$ cat src/rtl/xrom_reader_pkg.sv
// ---------------------------------------------------------------------------
// xrom_reader_pkg
// Shared definitions for the ROM burst reader slice.
//   state_t        : sequencer states (IDLE / RUN / DRAIN)
//   BUF_DEPTH      : entries in the output re-timing buffer
//   INFLIGHT_DEPTH : ROM reads that can be outstanding at once
//   CNT_W          : width of a counter able to hold 0..BUF_DEPTH
// ---------------------------------------------------------------------------
package xrom_reader_pkg;

   typedef enum logic [1:0] {
      ST_IDLE  = 2'd0,
      ST_RUN   = 2'd1,
      ST_DRAIN = 2'd2
   } state_t;

   localparam int BUF_DEPTH      = 4;
   localparam int INFLIGHT_DEPTH = 2;
   localparam int CNT_W          = $clog2(BUF_DEPTH + 1);

endpackage

$ cat src/rtl/xrom_reader_if.sv
// ---------------------------------------------------------------------------
// xrom_reader_if
// Valid/ready output stream of the ROM reader.
//   m_valid : word available at the buffer head
//   m_data  : word payload (ROM data)
//   m_last  : final word of a burst pass
//   m_ready : downstream accepts the word this cycle
// master modport = reader side, slave modport = consumer side.
// ---------------------------------------------------------------------------
interface xrom_reader_if #(
   parameter int BWID = 32
);

   logic            m_valid;
   logic [BWID-1:0] m_data;
   logic            m_last;
   logic            m_ready;

   modport master (
      output m_valid,
      output m_data,
      output m_last,
      input  m_ready
   );

   modport slave (
      input  m_valid,
      input  m_data,
      input  m_last,
      output m_ready
   );

endinterface

$ cat src/rtl/xfifo_sync.sv
// ---------------------------------------------------------------------------
// xfifo_sync
// Small synchronous FIFO (BUF_DEPTH entries) used to re-time ROM data into a
// stream that can be stalled.
//   clk, rst     : clock, synchronous active-high reset
//   i_flush      : empties the FIFO at the next edge (wins over push/pop)
//   i_push       : write i_pushData at the tail
//   i_pushData   : entry to store
//   i_pop        : discard the head entry
//   o_headData   : current head entry
//   o_empty      : no entries stored
//   o_count      : number of stored entries
// ---------------------------------------------------------------------------
module xfifo_sync
   import xrom_reader_pkg::*;
#(
   parameter int WIDTH = 33
) (
   input  logic             clk,
   input  logic             rst,
   input  logic             i_flush,
   input  logic             i_push,
   input  logic [WIDTH-1:0] i_pushData,
   input  logic             i_pop,
   output logic [WIDTH-1:0] o_headData,
   output logic             o_empty,
   output logic [CNT_W-1:0] o_count
);

   localparam int PTR_W = $clog2(BUF_DEPTH);

   logic [WIDTH-1:0] r_mem [BUF_DEPTH];
   logic [PTR_W-1:0] r_wrPtr;
   logic [PTR_W-1:0] r_rdPtr;
   logic [CNT_W-1:0] r_count;
   logic             w_doPop;
   logic             w_doPush;

   // A pop needs something to pop; a push is taken when there is space, or
   // when the same edge frees a slot through a pop.
   assign w_doPop  = i_pop && (r_count != '0);
   assign w_doPush = i_push && ((r_count != CNT_W'(BUF_DEPTH)) || w_doPop);

   // Storage and pointer update. Storage is cleared on reset so the head
   // word reads as zero straight after reset; a flush only resets pointers
   // since stale contents are never exposed while the FIFO is empty.
   always_ff @(posedge clk) begin
      if (rst) begin
         r_wrPtr <= '0;
         r_rdPtr <= '0;
         r_count <= '0;
         for (int i = 0; i < BUF_DEPTH; i++) begin
            r_mem[i] <= '0;
         end
      end else if (i_flush) begin
         r_wrPtr <= '0;
         r_rdPtr <= '0;
         r_count <= '0;
      end else begin
         if (w_doPush) begin
            r_mem[r_wrPtr] <= i_pushData;
            r_wrPtr        <= r_wrPtr + PTR_W'(1);
         end
         if (w_doPop) begin
            r_rdPtr <= r_rdPtr + PTR_W'(1);
         end
         case ({w_doPush, w_doPop})
            2'b10:   r_count <= r_count + CNT_W'(1);
            2'b01:   r_count <= r_count - CNT_W'(1);
            default: r_count <= r_count;
         endcase
      end
   end

   assign o_headData = r_mem[r_rdPtr];
   assign o_empty    = (r_count == '0);
   assign o_count    = r_count;

endmodule

$ cat src/rtl/xrom_reader.sv
// ---------------------------------------------------------------------------
// xrom_reader
// Burst sequencer sitting in front of and behind a 1-cycle-latency ROM. It
// issues base..base+len-1 (optionally looping), captures the returning data
// and re-times it through a 4-entry FIFO onto a valid/ready stream.
//   clk, rst      : clock, synchronous active-high reset
//   i_start       : burst request, only honoured in IDLE
//   i_base_addr   : first ROM address of the burst
//   i_len         : burst length in words (0..2**BWID_ADDR)
//   i_loop        : repeat the burst until abort
//   i_abort       : stop and flush from any state
//   o_busy        : burst in progress
//   o_done        : one-cycle pulse when a non-looping burst has drained
//   o_rom_addr    : ROM address (registered)
//   o_rom_nd      : ROM read strobe (registered)
//   i_rom_dout    : ROM read data
//   strm          : output stream (master side)
// ---------------------------------------------------------------------------
module xrom_reader
   import xrom_reader_pkg::*;
#(
   parameter int BWID      = 32,
   parameter int BWID_ADDR = 10
) (
   input  logic                 clk,
   input  logic                 rst,
   input  logic                 i_start,
   input  logic [BWID_ADDR-1:0] i_base_addr,
   input  logic [BWID_ADDR:0]   i_len,
   input  logic                 i_loop,
   input  logic                 i_abort,
   output logic                 o_busy,
   output logic                 o_done,
   output logic [BWID_ADDR-1:0] o_rom_addr,
   output logic                 o_rom_nd,
   input  logic [BWID-1:0]      i_rom_dout,
   xrom_reader_if.master        strm
);

   localparam logic [CNT_W:0] ROOM_LIMIT = (CNT_W + 1)'(BUF_DEPTH);

   state_t                      r_state;
   state_t                      w_nextState;

   logic [BWID_ADDR-1:0]        r_base;
   logic [BWID_ADDR:0]          r_len;
   logic                        r_loop;
   logic [BWID_ADDR:0]          r_idx;
   logic [BWID_ADDR-1:0]        r_romAddr;
   logic [INFLIGHT_DEPTH-1:0]   r_ndPipe;
   logic [INFLIGHT_DEPTH-1:0]   r_lastPipe;
   logic                        r_zeroDone;

   logic                        w_accept;
   logic                        w_acceptRun;
   logic                        w_issue;
   logic [BWID_ADDR-1:0]        w_issueAddr;
   logic                        w_issueLast;
   logic [BWID_ADDR:0]          w_nextIdx;
   logic [CNT_W-1:0]            w_inflight;
   logic [CNT_W-1:0]            w_count;
   logic                        w_room;
   logic                        w_drained;
   logic                        w_empty;
   logic                        w_pop;
   logic [BWID:0]               w_head;

   // A start is only accepted from IDLE, and abort beats a coincident start.
   assign w_accept    = (r_state == ST_IDLE) && i_start && !i_abort;
   assign w_acceptRun = w_accept && (i_len != '0);

   // Count the reads still travelling through the ROM. Slot 0 is the read
   // strobe currently at the ROM, the last slot is the word landing now.
   always_comb begin
      w_inflight = '0;
      for (int i = 0; i < INFLIGHT_DEPTH; i++) begin
         w_inflight = w_inflight + {{(CNT_W - 1){1'b0}}, r_ndPipe[i]};
      end
   end

   // Issue only if buffered plus outstanding words leave a free slot; this
   // ignores same-cycle pops so the buffer can never overflow.
   assign w_room    = ({1'b0, w_count} + {1'b0, w_inflight}) < ROOM_LIMIT;
   assign w_drained = (w_count == '0) && (r_ndPipe == '0);

   // State register.
   always_ff @(posedge clk) begin
      if (rst) begin
         r_state <= ST_IDLE;
      end else begin
         r_state <= w_nextState;
      end
   end

   // Next-state and issue decision. Because the ROM strobe is registered,
   // the read decided in the start cycle appears on the ROM in the first
   // busy cycle, which keeps start-to-data latency at three cycles. The final
   // index sets the last flag; a looping burst wraps idx to 0 with no gap.
   always_comb begin
      w_nextState = r_state;
      w_issue     = 1'b0;
      w_issueAddr = r_romAddr;
      w_issueLast = 1'b0;
      w_nextIdx   = r_idx;
      case (r_state)
         ST_IDLE: begin
            if (w_acceptRun) begin
               w_issue     = 1'b1;
               w_issueAddr = i_base_addr;
               if (i_len == (BWID_ADDR + 1)'(1)) begin
                  w_issueLast = 1'b1;
                  w_nextIdx   = '0;
                  w_nextState = i_loop ? ST_RUN : ST_DRAIN;
               end else begin
                  w_nextIdx   = (BWID_ADDR + 1)'(1);
                  w_nextState = ST_RUN;
               end
            end
         end
         ST_RUN: begin
            if (w_room) begin
               w_issue     = 1'b1;
               w_issueAddr = r_base + r_idx[BWID_ADDR-1:0];
               if (r_idx == (r_len - (BWID_ADDR + 1)'(1))) begin
                  w_issueLast = 1'b1;
                  w_nextIdx   = '0;
                  if (!r_loop) begin
                     w_nextState = ST_DRAIN;
                  end
               end else begin
                  w_nextIdx = r_idx + (BWID_ADDR + 1)'(1);
               end
            end
         end
         ST_DRAIN: begin
            if (w_drained) begin
               w_nextState = ST_IDLE;
            end
         end
         default: begin
            w_nextState = ST_IDLE;
         end
      endcase
      if (i_abort) begin
         w_nextState = ST_IDLE;
         w_issue     = 1'b0;
      end
   end

   // Status outputs. done fires in the DRAIN->IDLE cycle, or one cycle after
   // a zero-length start; an abort suppresses it.
   always_comb begin
      o_busy = (r_state != ST_IDLE);
      o_done = r_zeroDone ||
               ((r_state == ST_DRAIN) && w_drained && !i_abort);
   end

   // Burst parameters, index counter, ROM strobe/address and the in-flight
   // shift register of read and last flags. Abort drops outstanding reads
   // but leaves the ROM address where it was.
   always_ff @(posedge clk) begin
      if (rst) begin
         r_base     <= '0;
         r_len      <= '0;
         r_loop     <= 1'b0;
         r_idx      <= '0;
         r_romAddr  <= '0;
         r_ndPipe   <= '0;
         r_lastPipe <= '0;
         r_zeroDone <= 1'b0;
      end else if (i_abort) begin
         r_idx      <= '0;
         r_ndPipe   <= '0;
         r_lastPipe <= '0;
         r_zeroDone <= 1'b0;
      end else begin
         if (w_acceptRun) begin
            r_base <= i_base_addr;
            r_len  <= i_len;
            r_loop <= i_loop;
         end
         if (w_issue) begin
            r_romAddr <= w_issueAddr;
         end
         r_idx      <= w_nextIdx;
         r_ndPipe   <= {r_ndPipe[INFLIGHT_DEPTH-2:0], w_issue};
         r_lastPipe <= {r_lastPipe[INFLIGHT_DEPTH-2:0], w_issueLast};
         r_zeroDone <= w_accept && (i_len == '0);
      end
   end

   assign o_rom_addr = r_romAddr;
   assign o_rom_nd   = r_ndPipe[0];

   // The word landing this cycle is valid ROM output for the oldest read.
   assign w_pop = !w_empty && strm.m_ready;

   xfifo_sync #(
      .WIDTH (BWID + 1)
   ) u_fifo (
      .clk        (clk),
      .rst        (rst),
      .i_flush    (i_abort),
      .i_push     (r_ndPipe[INFLIGHT_DEPTH-1]),
      .i_pushData ({r_lastPipe[INFLIGHT_DEPTH-1], i_rom_dout}),
      .i_pop      (w_pop),
      .o_headData (w_head),
      .o_empty    (w_empty),
      .o_count    (w_count)
   );

   assign strm.m_valid = !w_empty;
   assign strm.m_data  = w_head[BWID-1:0];
   assign strm.m_last  = w_head[BWID];

endmodule
$ cat src/flat_wrapper.sv
// flat-port wrapper written by rule: the top's interface ports become plain ports
module xrom_reader_flat import xrom_reader_pkg::*;
#(
   parameter int BWID      = 32,
   parameter int BWID_ADDR = 10
)
  (clk, rst, i_start, i_base_addr, i_len, i_loop, i_abort, o_busy, o_done, o_rom_addr, o_rom_nd, i_rom_dout, strm_m_valid, strm_m_data, strm_m_last, strm_m_ready);
  xrom_reader_if #(.BWID(BWID)) strm_i ();
  input  logic clk;
  input  logic rst;
  input  logic i_start;
  input  logic [BWID_ADDR-1:0] i_base_addr;
  input  logic [BWID_ADDR:0] i_len;
  input  logic i_loop;
  input  logic i_abort;
  output logic o_busy;
  output logic o_done;
  output logic [BWID_ADDR-1:0] o_rom_addr;
  output logic o_rom_nd;
  input  logic [BWID-1:0] i_rom_dout;
  output wire logic [$bits(strm_i.m_valid)-1:0] strm_m_valid;
  output wire logic [$bits(strm_i.m_data)-1:0] strm_m_data;
  output wire logic [$bits(strm_i.m_last)-1:0] strm_m_last;
  input wire logic [$bits(strm_i.m_ready)-1:0] strm_m_ready;
  assign strm_m_valid = strm_i.m_valid;
  assign strm_m_data = strm_i.m_data;
  assign strm_m_last = strm_i.m_last;
  assign strm_i.m_ready = strm_m_ready;
  xrom_reader #(.BWID(BWID), .BWID_ADDR(BWID_ADDR)) u_core (.clk(clk), .rst(rst), .i_start(i_start), .i_base_addr(i_base_addr), .i_len(i_len), .i_loop(i_loop), .i_abort(i_abort), .o_busy(o_busy), .o_done(o_done), .o_rom_addr(o_rom_addr), .o_rom_nd(o_rom_nd), .i_rom_dout(i_rom_dout), .strm(strm_i));
endmodule
$ cat config.mk
export PLATFORM = asap7
export DESIGN_NAME = xrom_reader_flat
export DESIGN_NICKNAME = d
export VERILOG_FILES = /design/src/rtl/xrom_reader_pkg.sv /design/src/rtl/xrom_reader_if.sv /design/src/rtl/xfifo_sync.sv /design/src/rtl/xrom_reader.sv /design/src/flat_wrapper.sv
export SDC_FILE = /design/constraint.sdc
export NUM_CORES = 1
export LEC_CHECK = 0
export BUFFER_PORTS_ARGS = -buffer_cell BUFx2_ASAP7_75t_R
export CORE_ASPECT_RATIO = 0.75
export CORE_UTILIZATION = 45
export CORNER = BC
export DETAILED_ROUTE_END_ITERATION = 16
export PLACE_DENSITY = 0.68
export SLEW_MARGIN = 20
export SYNTH_ARGS = -nofsm -noshare
export SYNTH_HDL_FRONTEND = slang
export SYNTH_SLANG_ARGS = --single-unit
$ cat constraint.sdc
# times in ps, capacitances in fF
create_clock -name clk -period 260 [get_ports clk]
set_input_delay 52 -clock clk [delete_from_list [all_inputs] [get_ports clk]]
set_output_delay 52 -clock clk [all_outputs]
set_load 3 [all_outputs]
# Yosys cells after proc, flatten, opt, wreduce, memory -nomap -nowiden
# Memory sizes are Yosys's and may differ from the RTL's. A register that Yosys moved wholly into a read port is not among the register bits.
# Index checks and enable logic that the tools add are counted.
[op_classes]
n_addsub = 9
order_cmp = 1
n_eq_ne = 12
muxes = 37
bitwise = 1
reduce_logical = 29
[ops]
columns = ["operator", "n"]
rows = [
  ["$mux W11", 3],
  ["$mux W33", 1],
  ["$reduce_or A33 Y1", 1],
  ["$pmux W11 S2", 1],
  ["$mux W10", 2],
  ["$mux W2", 10],
  ["$pmux W10 S2", 1],
  ["$mux W1", 15],
  ["$add A11 B1 Y11 const B", 1],
  ["$eq A11 B1 Y1 const B", 1],
  ["$eq A11 B11 Y1", 1],
  ["$logic_not A11 Y1", 1],
  ["$reduce_bool A11 Y1", 1],
  ["$sub A11 B1 Y11 const B", 1],
  ["$add A10 B10 Y10", 1],
  ["$logic_and A1 B1 Y1", 10],
  ["$reduce_and A5 Y1", 2],
  ["$ne A2 B1 Y1 const B", 4],
  ["$pmux W2 S3", 1],
  ["$pmux W3 S2", 1],
  ["$reduce_bool A2 Y1", 3],
  ["$add A2 B1 Y2 const B", 2],
  ["$add A3 B3 Y4", 1],
  ["$eq A2 B1 Y1 const B", 2],
  ["other kinds (17)", 22],
]
[totals]
reg_bits = 57
ramBits = 132
inputBits = 59
output_inout_bits = 47
word_cells = 102
mem_count = 1
[mem_list]
columns = ["memory", "words", "width", "rd", "rd_ports_with_merged_regs", "write_ports", "line", "text"]
rows = [
  ["u_core.u_fifo.r_mem", 4, 33, 1, 1, 4, "xfifo_sync.sv:32", "logic [WIDTH-1:0] r_mem [BUF_DEPTH];"],
]

# Depth between registers and ports, before layout
# Gate-level depths: netlist of the first run.
[logic_depth]
word_depth = 12
mapped_depth = 11

# Hierarchy
# Synthesis of the first run repeated with hierarchy kept, for this count alone.
[unflattened]
cells_unflattened = 1237
area_unflattened_um2 = 152.711
[by_module_without_submodules]
columns = ["module", "n_inst", "cells_each", "area_per_inst_um2", "seq_area_each_um2"]
rows = [
  ["xfifo_sync", 1, 875, 105.967, 41.116],
  ["xrom_reader", 1, 362, 46.743, 14.580],
]

# Least setup slack after synthesis of the first run
# Ideal clock, no wire load.
[synth_path]
kind = "register to register"
from = "register u_core.r_len[1]"
to = "register u_core.r_idx[10]"
setup_ps = 7.0
t_arrival_ps = 250.8
required_time_ps = 253.0
path_slack_ps = 2.2
path_stages_with_launch = 10
path_buffers = 2
synth_period_minus_slack_ps = 257.8
path_cell_list = "DFFHQNx1 AND4x1 BUFx6f AND4x2 XNOR2x1 OR5x1 OR3x1 OA211x2 BUFx6f AO21x2"
[synth_via]
elab_chain_len = 5
[synth_lines]
columns = ["item", "line", "text"]
rows = [
  ["start: declaration", "xrom_reader.sv:46", "logic [BWID_ADDR:0] r_len;"],
  ["start signal: assignment", "xrom_reader.sv:179", "r_len <= i_len;"],
  ["$sub A11 B1 Y11", "xrom_reader.sv:124", "if (r_idx == (r_len - (BWID_ADDR + 1)'(1))) begin"],
  ["$eq A11 B11 Y1", "xrom_reader.sv:124", ""],
  ["$mux W11", "xrom_reader.sv:124", ""],
  ["$mux W11", "xrom_reader.sv:121", "if (w_room) begin"],
  ["$pmux W11 S2", "xrom_reader.sv:105", "case (r_state)"],
  ["end signal: assignment", "xrom_reader.sv:185", "r_idx <= w_nextIdx;"],
  ["end: declaration", "xrom_reader.sv:48", "logic [BWID_ADDR:0] r_idx;"],
]
# Every way passes these cells. The select of a mux whose other input is x is not followed.
# A chain may end at the register's enable or synchronous reset.

==> qor.txt, run 1 <==
Row count -> 56
Largest net degree at the start of global routing -> 38
Post-synth top area share -> 39.7%
Final Setup Violations -> 33
Critical Path Fanout Max -> 8
Area delta synth->final -> 14.3%
Synth cell types -> 41
Fin. max-slew vios -> 0
MaxCap Viol Count -> 0
RSZ-0062 raised after global routing -> yes
Final WS setup -> -18.7 ps
Tmin final -> 279 ps
Register clock-pin slew on the reported worst setup and hold paths -> 16 ps
First-pass GRT wire length -> 4760 um
Worst Path Arrival -> 227 ps
Yosys reg bits -> 191
Clock latency on the worst-skew pair -> 64 ps
Clk sinks -> 191
VDD IR-drop max -> 5.72 mV
Initial Utilization -> 45.6%
RR Endpoint -> u_core.r_idx[9]
Finished Layout Cells -> 1332
Worst-margin pin slew -> 134 ps
WL per Instance -> 2.26 um
CTS H-tree lvls -> 4
CTS Buf Count -> 17
Ant diodes -> 0
Post-synth top flop -> DFFHQNx1
Global route overflow -> 0
Total track usage -> 9.51%
Die extent in y -> 17.3 um
Area leader, netlist -> DFFHQNx1
R2r setup slk -> 10 ps
Hold Vio Cnt, Final -> 0
Worst Setup EP -> strm_m_data[21]
Netlist Area Pre-Place -> 140 um^2
Critical path class -> flip-flop to output port
Placed Cells -> 1287
DRC Markers -> 0
CTS tree -> built
Status -> finished with violations
Core area -> 308 um^2
Hold crit path type -> primary input to flip-flop
Detailed Route WL -> 3010 um
Pwr dens -> 15000 mW/mm^2
Post-Syn Nets -> 1161
Multi-input gate area -> 73.2 um^2
Fin crit share -> 107%
Yosys warns -> 1
Fmax -> 3590 MHz
Routed Antenna Nets -> 0
Critical R2R Launch -> u_core.r_len[1]
CP endpoint kind -> output port
Number of global-route vias before repair -> 9279
Sequential cell area -> 55.7 um^2
Rel. slew slack -> 58.2%
Share of cells above drive strength 1 -> 36.3%
Sequential fraction of the synthesis area -> 39.7%
CTS Buffer Depth -> 2
R2R depth -> 7
Failing checks -> setup timing
Post-Syn Instances -> 1101
IO Pins -> 106
Via/cell ratio -> 7.64
Detailed placement HPWL -> 1990 um
Initial DRC count -> 308
Via count -> 10200
Crit path launch type -> flip-flop
Post-layout util -> 52.1%
Clk_skew -> 4.00 ps
LEAKAGE -> 120 nW
Worst EP required -> 208 ps
# port buffers -> 105
Die ar. -> 387 um^2
Horiz. Die Dim -> 22.4 um
Drt first pass iters -> 4
Final #Nets -> 1268
RePlAce Congestion -> 0.564
Fill cells -> 1574
Root Buffer -> BUFx4
Area contributors post-synth -> DFFHQNx1 40%, AO21x1 9.7%, OAI21x1 5.9%
Ys async rst share -> 0%
Syn Area/Cell -> 0.127 um^2
timing repair:
| item | in CTS | in global routing |
|---|---|---|
| gates cloned | 7 | 1 |
| pin swaps | 7 | 9 |
| hold buffers | 0 | 2 |
| endpoints found under the setup margin | 33 | 33 |
| resized for setup | 46 | 16 |
| setup buffers | 4 | 0 |
| hold endpoints to repair | 0 | 4 |
cells in the final DEF (no fill, tap or decap), types with 4 or more instances in the layout:
cell and instances:
DFFHQNx1 190, AO21x1 155, INVx1 100, AND3x1 84
OA21x2 78, BUFx2 78, BUFx3 76, NAND2x1 73
OAI21x1 71, OA211x2 63, NOR2x1 44, XNOR2x2 21
AND2x2 20, BUFx6f 18, BUFx10 16, OR2x2 14
XOR2x2 14, OR3x1 14, AND4x1 10, OR4x1 8
MAJx2 8, AOI211x1 7, BUFx12f 7, AOI21x1 6
OR5x1 4, BUFx4f 4
how the worst min path moves through the flow:
stage	startpoint	to	slack [ps]	cells past startpoint
after floorplan	u_core.r_lastPipe[0]	u_core.r_lastPipe[1]	33	1
after global placement	u_core.r_lastPipe[0]	u_core.r_lastPipe[1]	34	1
after detailed placement	u_core.r_lastPipe[0]	u_core.r_lastPipe[1]	34	1
after CTS	i_rom_dout[10]	u_core.u_fifo.r_mem[0][10]	2	2
after global routing	i_rom_dout[14]	u_core.u_fifo.r_mem[0][14]	0.4	2
final	i_rom_dout[3]	u_core.u_fifo.r_mem[0][3]	3	2
per-stage QoR:
| stage | TNS (ps) | power (mW) | hold WS (ps) | worst slack (ps) | area [um^2] |
|---|---|---|---|---|---|
| after floorplan | 0 | 1.33 | 32.7 | 2.16 | 140 |
| after detailed placement | 0 | 1.39 | 33.8 | 0.638 | 150 |
| after global placement | 0 | 1.39 | 33.5 | 3.63 | 150 |
| final | -531 | 2.40 | 3.12 | -18.7 | 160 |
| after global routing | -836 | 2.45 | 0.363 | -28.4 | 160 |
| after CTS | -587 | 2.41 | 1.70 | -19.3 | 160 |
registers in the layout (all words and copies together) (netlist names), 3 cells and up, named ones only:
| register | count |
|---|---|
| u_core.u_fifo.r_mem | 132 |
| u_core.u_fifo.o_count | 3 |
| u_core.r_len | 11 |
| u_core.o_rom_addr | 10 |
| u_core.r_base | 10 |
| u_core.r_idx | 11 |
cell type report:
type / count / share of cell area (%)
inverters: 101 / 2.76
clock buffers: 25 / 3.37
repair buffers: 181 / 10.7
well taps: 112 / 2.04
flip-flops and latches: 191 / 34.8
clock inverters: 6 / 0.773
multi-input cells: 716 / 45.6
cells by family after synthesis:
family	share of synthesized area, %
compound gates	28.9
fa+ha+maj	0.893
simple gates	17.9
xor+xnor	4.37
flops	39.7
buf+inv	8.26
cell usage after synthesis, drive strengths merged, types with 4 or more instances:
master / number
AO21: 156
MAJ: 8
AND2: 20
AND3: 85
BUF: 93
OR4: 8
OR2: 14
NAND2: 75
OA21: 78
NOR2: 45
OR5: 4
AOI21: 6
AND4: 11
XOR2: 14
OA211: 63
DFFHQN: 191
OAI21: 71
AOI211: 7
INV: 101
XNOR2: 24
OR3: 15
per-layer routing:
metal / up-vias / GRT usage [%] / routed length [um]
M7: - / 0 / 0
M6: 0 / 0 / 0
M5: 0 / 2.38 / 86
M4: 93 / 2.41 / 258
M3: 564 / 17.4 / 1340
M2: 5555 / 24.4 / 1320
M1: 3962 / - / -
power by group:
group	internal (mW)	total [mW]	switching [mW]
Sequential	1.13	1.14	0.0142
Combinational	0.103	0.213	0.110
Clock	0.605	1.05	0.441
Total	1.83	2.40	0.565
critical path: stages (launching register included):
cell      delay, ps
DFFHQNx3         56
BUFx6f           20
BUFx12f          16
NAND2x1           6
OA211x2          27
AO21x1           17
BUFx3            16
(Power assumes the default switching activity.)
==> run 2, diff against run 1 <==
--- a/config.mk
+++ b/config.mk
@@ -5,7 +5,7 @@
 export SDC_FILE = /design/constraint.sdc
 export NUM_CORES = 1
 export LEC_CHECK = 0
-export BUFFER_PORTS_ARGS = -buffer_cell BUFx2_ASAP7_75t_R
+export BUFFER_PORTS_ARGS = -buffer_cell BUFx4_ASAP7_75t_R
 export CORE_ASPECT_RATIO = 0.75
 export CORE_UTILIZATION = 45
 export CORNER = BC
==> qor.txt, run 2 (same netlist as run 1, synthesis figures left out) <==
CTS Buffer Depth -> 2 (unchanged)
Hold Vio Cnt, Final -> 0 (unchanged)
Dpl cell area -> 154 um^2 (was 150 um^2)
Initial Utilization -> 45.6% (unchanged)
LEAKAGE -> 122 nW (was 120 nW)
Leading cell type in the layout, fill and taps excluded -> DFFHQNx1 (unchanged)
MaxCap Viol Count -> 0 (unchanged)
Failing checks -> setup timing (unchanged)
CP endpoint kind -> output port (unchanged)
Total track usage -> 9.29% (was 9.51%)
Most frequent cells in the layout -> 190 x DFFHQNx1, 155 x AO21x1, 100 x INVx1 (unchanged)
Hold crit path type -> primary input to flip-flop (unchanged)
Worst Path Arrival -> 228 ps (was 227 ps)
Pwr dens -> 14600 mW/mm^2 (was 15000 mW/mm^2)
Critical path class -> flip-flop to output port (unchanged)
DRC Markers -> 0 (unchanged)
Fin crit share -> 108% (was 107%)
Final Setup Violations -> 33 (unchanged)
CTS H-tree lvls -> 4 (unchanged)
First-pass GRT wire length -> 4610 um (was 4760 um)
RePlAce Congestion -> 0.559 (was 0.564)
Finished Layout Cells -> 1334 (was 1332)
RSZ-0062 raised after global routing -> yes (unchanged)
CTS tree -> built (unchanged)
IO Pins -> 106 (unchanged)
Largest net degree at the start of global routing -> 54 (was 38)
Routed Antenna Nets -> 0 (unchanged)
Rel. slew slack -> 56.9% (was 58.2%)
Critical Path Fanout Max -> 10 (was 8)
Largest registers -> u_core.u_fifo.r_mem x132, u_core.r_idx x11, u_core.r_len x11 (unchanged)
Clock latency on the worst-skew pair -> 65 ps (was 64 ps)
Multi-input gate area -> 73.1 um^2 (was 73.2 um^2)
Clk sinks -> 191 (unchanged)
Global route overflow -> 0 (unchanged)
Clk_skew -> 4.71 ps (was 4.00 ps)
Worst EP required -> 208 ps (about the same)
# port buffers -> 105 (unchanged)
Detailed Route WL -> 2970 um (was 3010 um)
Die extent in y -> 17.3 um (unchanged)
Fmax -> 3570 MHz (was 3590 MHz)
RR Endpoint -> u_core.r_idx[6] (was u_core.r_idx[9])
Drt first pass iters -> 4 (unchanged)
Crit path launch type -> flip-flop (unchanged)
R2R depth -> 8 (was 7)
Die ar. -> 387 um^2 (unchanged)
Detailed placement HPWL -> 2010 um (was 1990 um)
Fin. max-slew vios -> 0 (unchanged)
Register clock-pin slew on the reported worst setup and hold paths -> 15 ps (was 16 ps)
Initial DRC count -> 308 (unchanged)
Share of cells above drive strength 1 -> 36.3% (about the same)
Number of global-route vias before repair -> 9095 (was 9279)
Worst Setup EP -> strm_m_data[25] (was strm_m_data[21])
Status -> finished with violations (unchanged)
VDD IR-drop max -> 5.67 mV (was 5.72 mV)
Tmin final -> 280 ps (was 279 ps)
Via/cell ratio -> 7.62 (was 7.64)
Via count -> 10200 (about the same)
Final Cell Area -> 162 um^2 (was 160 um^2)
WL per Instance -> 2.23 um (was 2.26 um)
Ant diodes -> 0 (unchanged)
Worst-margin pin slew -> 138 ps (was 134 ps)
R2r setup slk -> 13 ps (was 10 ps)
Max FFs per register -> 132 (unchanged)
Row count -> 56 (unchanged)
Area delta synth->final -> 15.6% (was 14.3%)
Post-layout util -> 52.7% (was 52.1%)
Placed Cells -> 1294 (was 1287)
Root Buffer -> BUFx4 (unchanged)
Final WS setup -> -20.1 ps (was -18.7 ps)
Most flop-heavy register -> u_core.u_fifo.r_mem (unchanged)
Final #Nets -> 1269 (was 1268)
Critical R2R Launch -> u_core.r_idx[1] (was u_core.r_len[1])
Fill cells -> 1577 (was 1574)
CTS Buf Count -> 17 (unchanged)
Sequential cell area -> 55.7 um^2 (unchanged)
Horiz. Die Dim -> 22.4 um (unchanged)
Core area -> 308 um^2 (unchanged)
-- run 2: metal layers --
layer	GRT usage [%]	wire, um	part of all wire, %	up-vias
M2	24.3	1320	45	5575
M4	2.30	266	9.0	92
M3	16.5	1290	43	531
M7	0	0	0	-
M1	-	-	-	3964
M5	2.62	94	3.2	0
M6	0	0	0	0
-- run 2: power breakdown --
group	switching (mW)	leakage [nW]	total, mW	internal (mW)
clock network	0.423	5.31	0.997	0.574
registers	0.0138	31.5	1.14	1.13
logic	0.112	85.1	0.232	0.120
total	0.549	122	2.37	1.82
-- run 2: through the flow --
stage	setup TNS [ps]	hold WS (ps)	worst slack [ps]	power, mW
6_report	-517	7.61	-20.1	2.37
3_5_place_dp	0	33.5	6.86	1.41
5_1_grt	-781	2.70	-26.7	2.42
4_1_cts	-528	4.65	-20.2	2.38
2_1_floorplan	0	32.7	2.16	1.33
3_3_place_gp	0	34.0	7.29	1.41
-- run 2: worst min-delay path by stage --
stage                                      end                 start  depth (start not counted)
floorplan                 u_core.r_lastPipe[1]  u_core.r_lastPipe[0]                          1
global placement          u_core.r_lastPipe[1]  u_core.r_lastPipe[0]                          1
detailed placement        u_core.r_lastPipe[1]  u_core.r_lastPipe[0]                          1
CTS                 u_core.u_fifo.r_mem[0][10]        i_rom_dout[10]                          2
global route        u_core.u_fifo.r_mem[0][13]        i_rom_dout[13]                          2
finish              u_core.u_fifo.r_mem[0][19]        i_rom_dout[19]                          2
-- run 2: area by class of cell --
cell class | instances | share of cell area [%]
Timing Repair Buffer | 182 | 12.3
Clock buffer | 28 | 3.30
Multi-Input combinational cell | 716 | 45.0
Inverter | 101 | 2.73
Tap cell | 112 | 2.01
Sequential cell | 191 | 34.4
Clock inverter | 4 | 0.234
-- run 2: timing repair --
| action | 4_1_cts | 5_1_grt |
|---|---|---|
| endpoints found under the setup margin | 33 | 34 |
| resized for setup | 43 | 6 |
| gates cloned | 1 | 3 |
| setup buffers | 3 | 1 |
| hold buffers | 0 | 0 |
-- run 2: worst max-delay path: stages (launching register included) --
cell and delay [ps]:
DFFHQNx3 53, BUFx12f 19, BUFx4 32, AO21x1 17
AO21x1 14, BUFx4 20
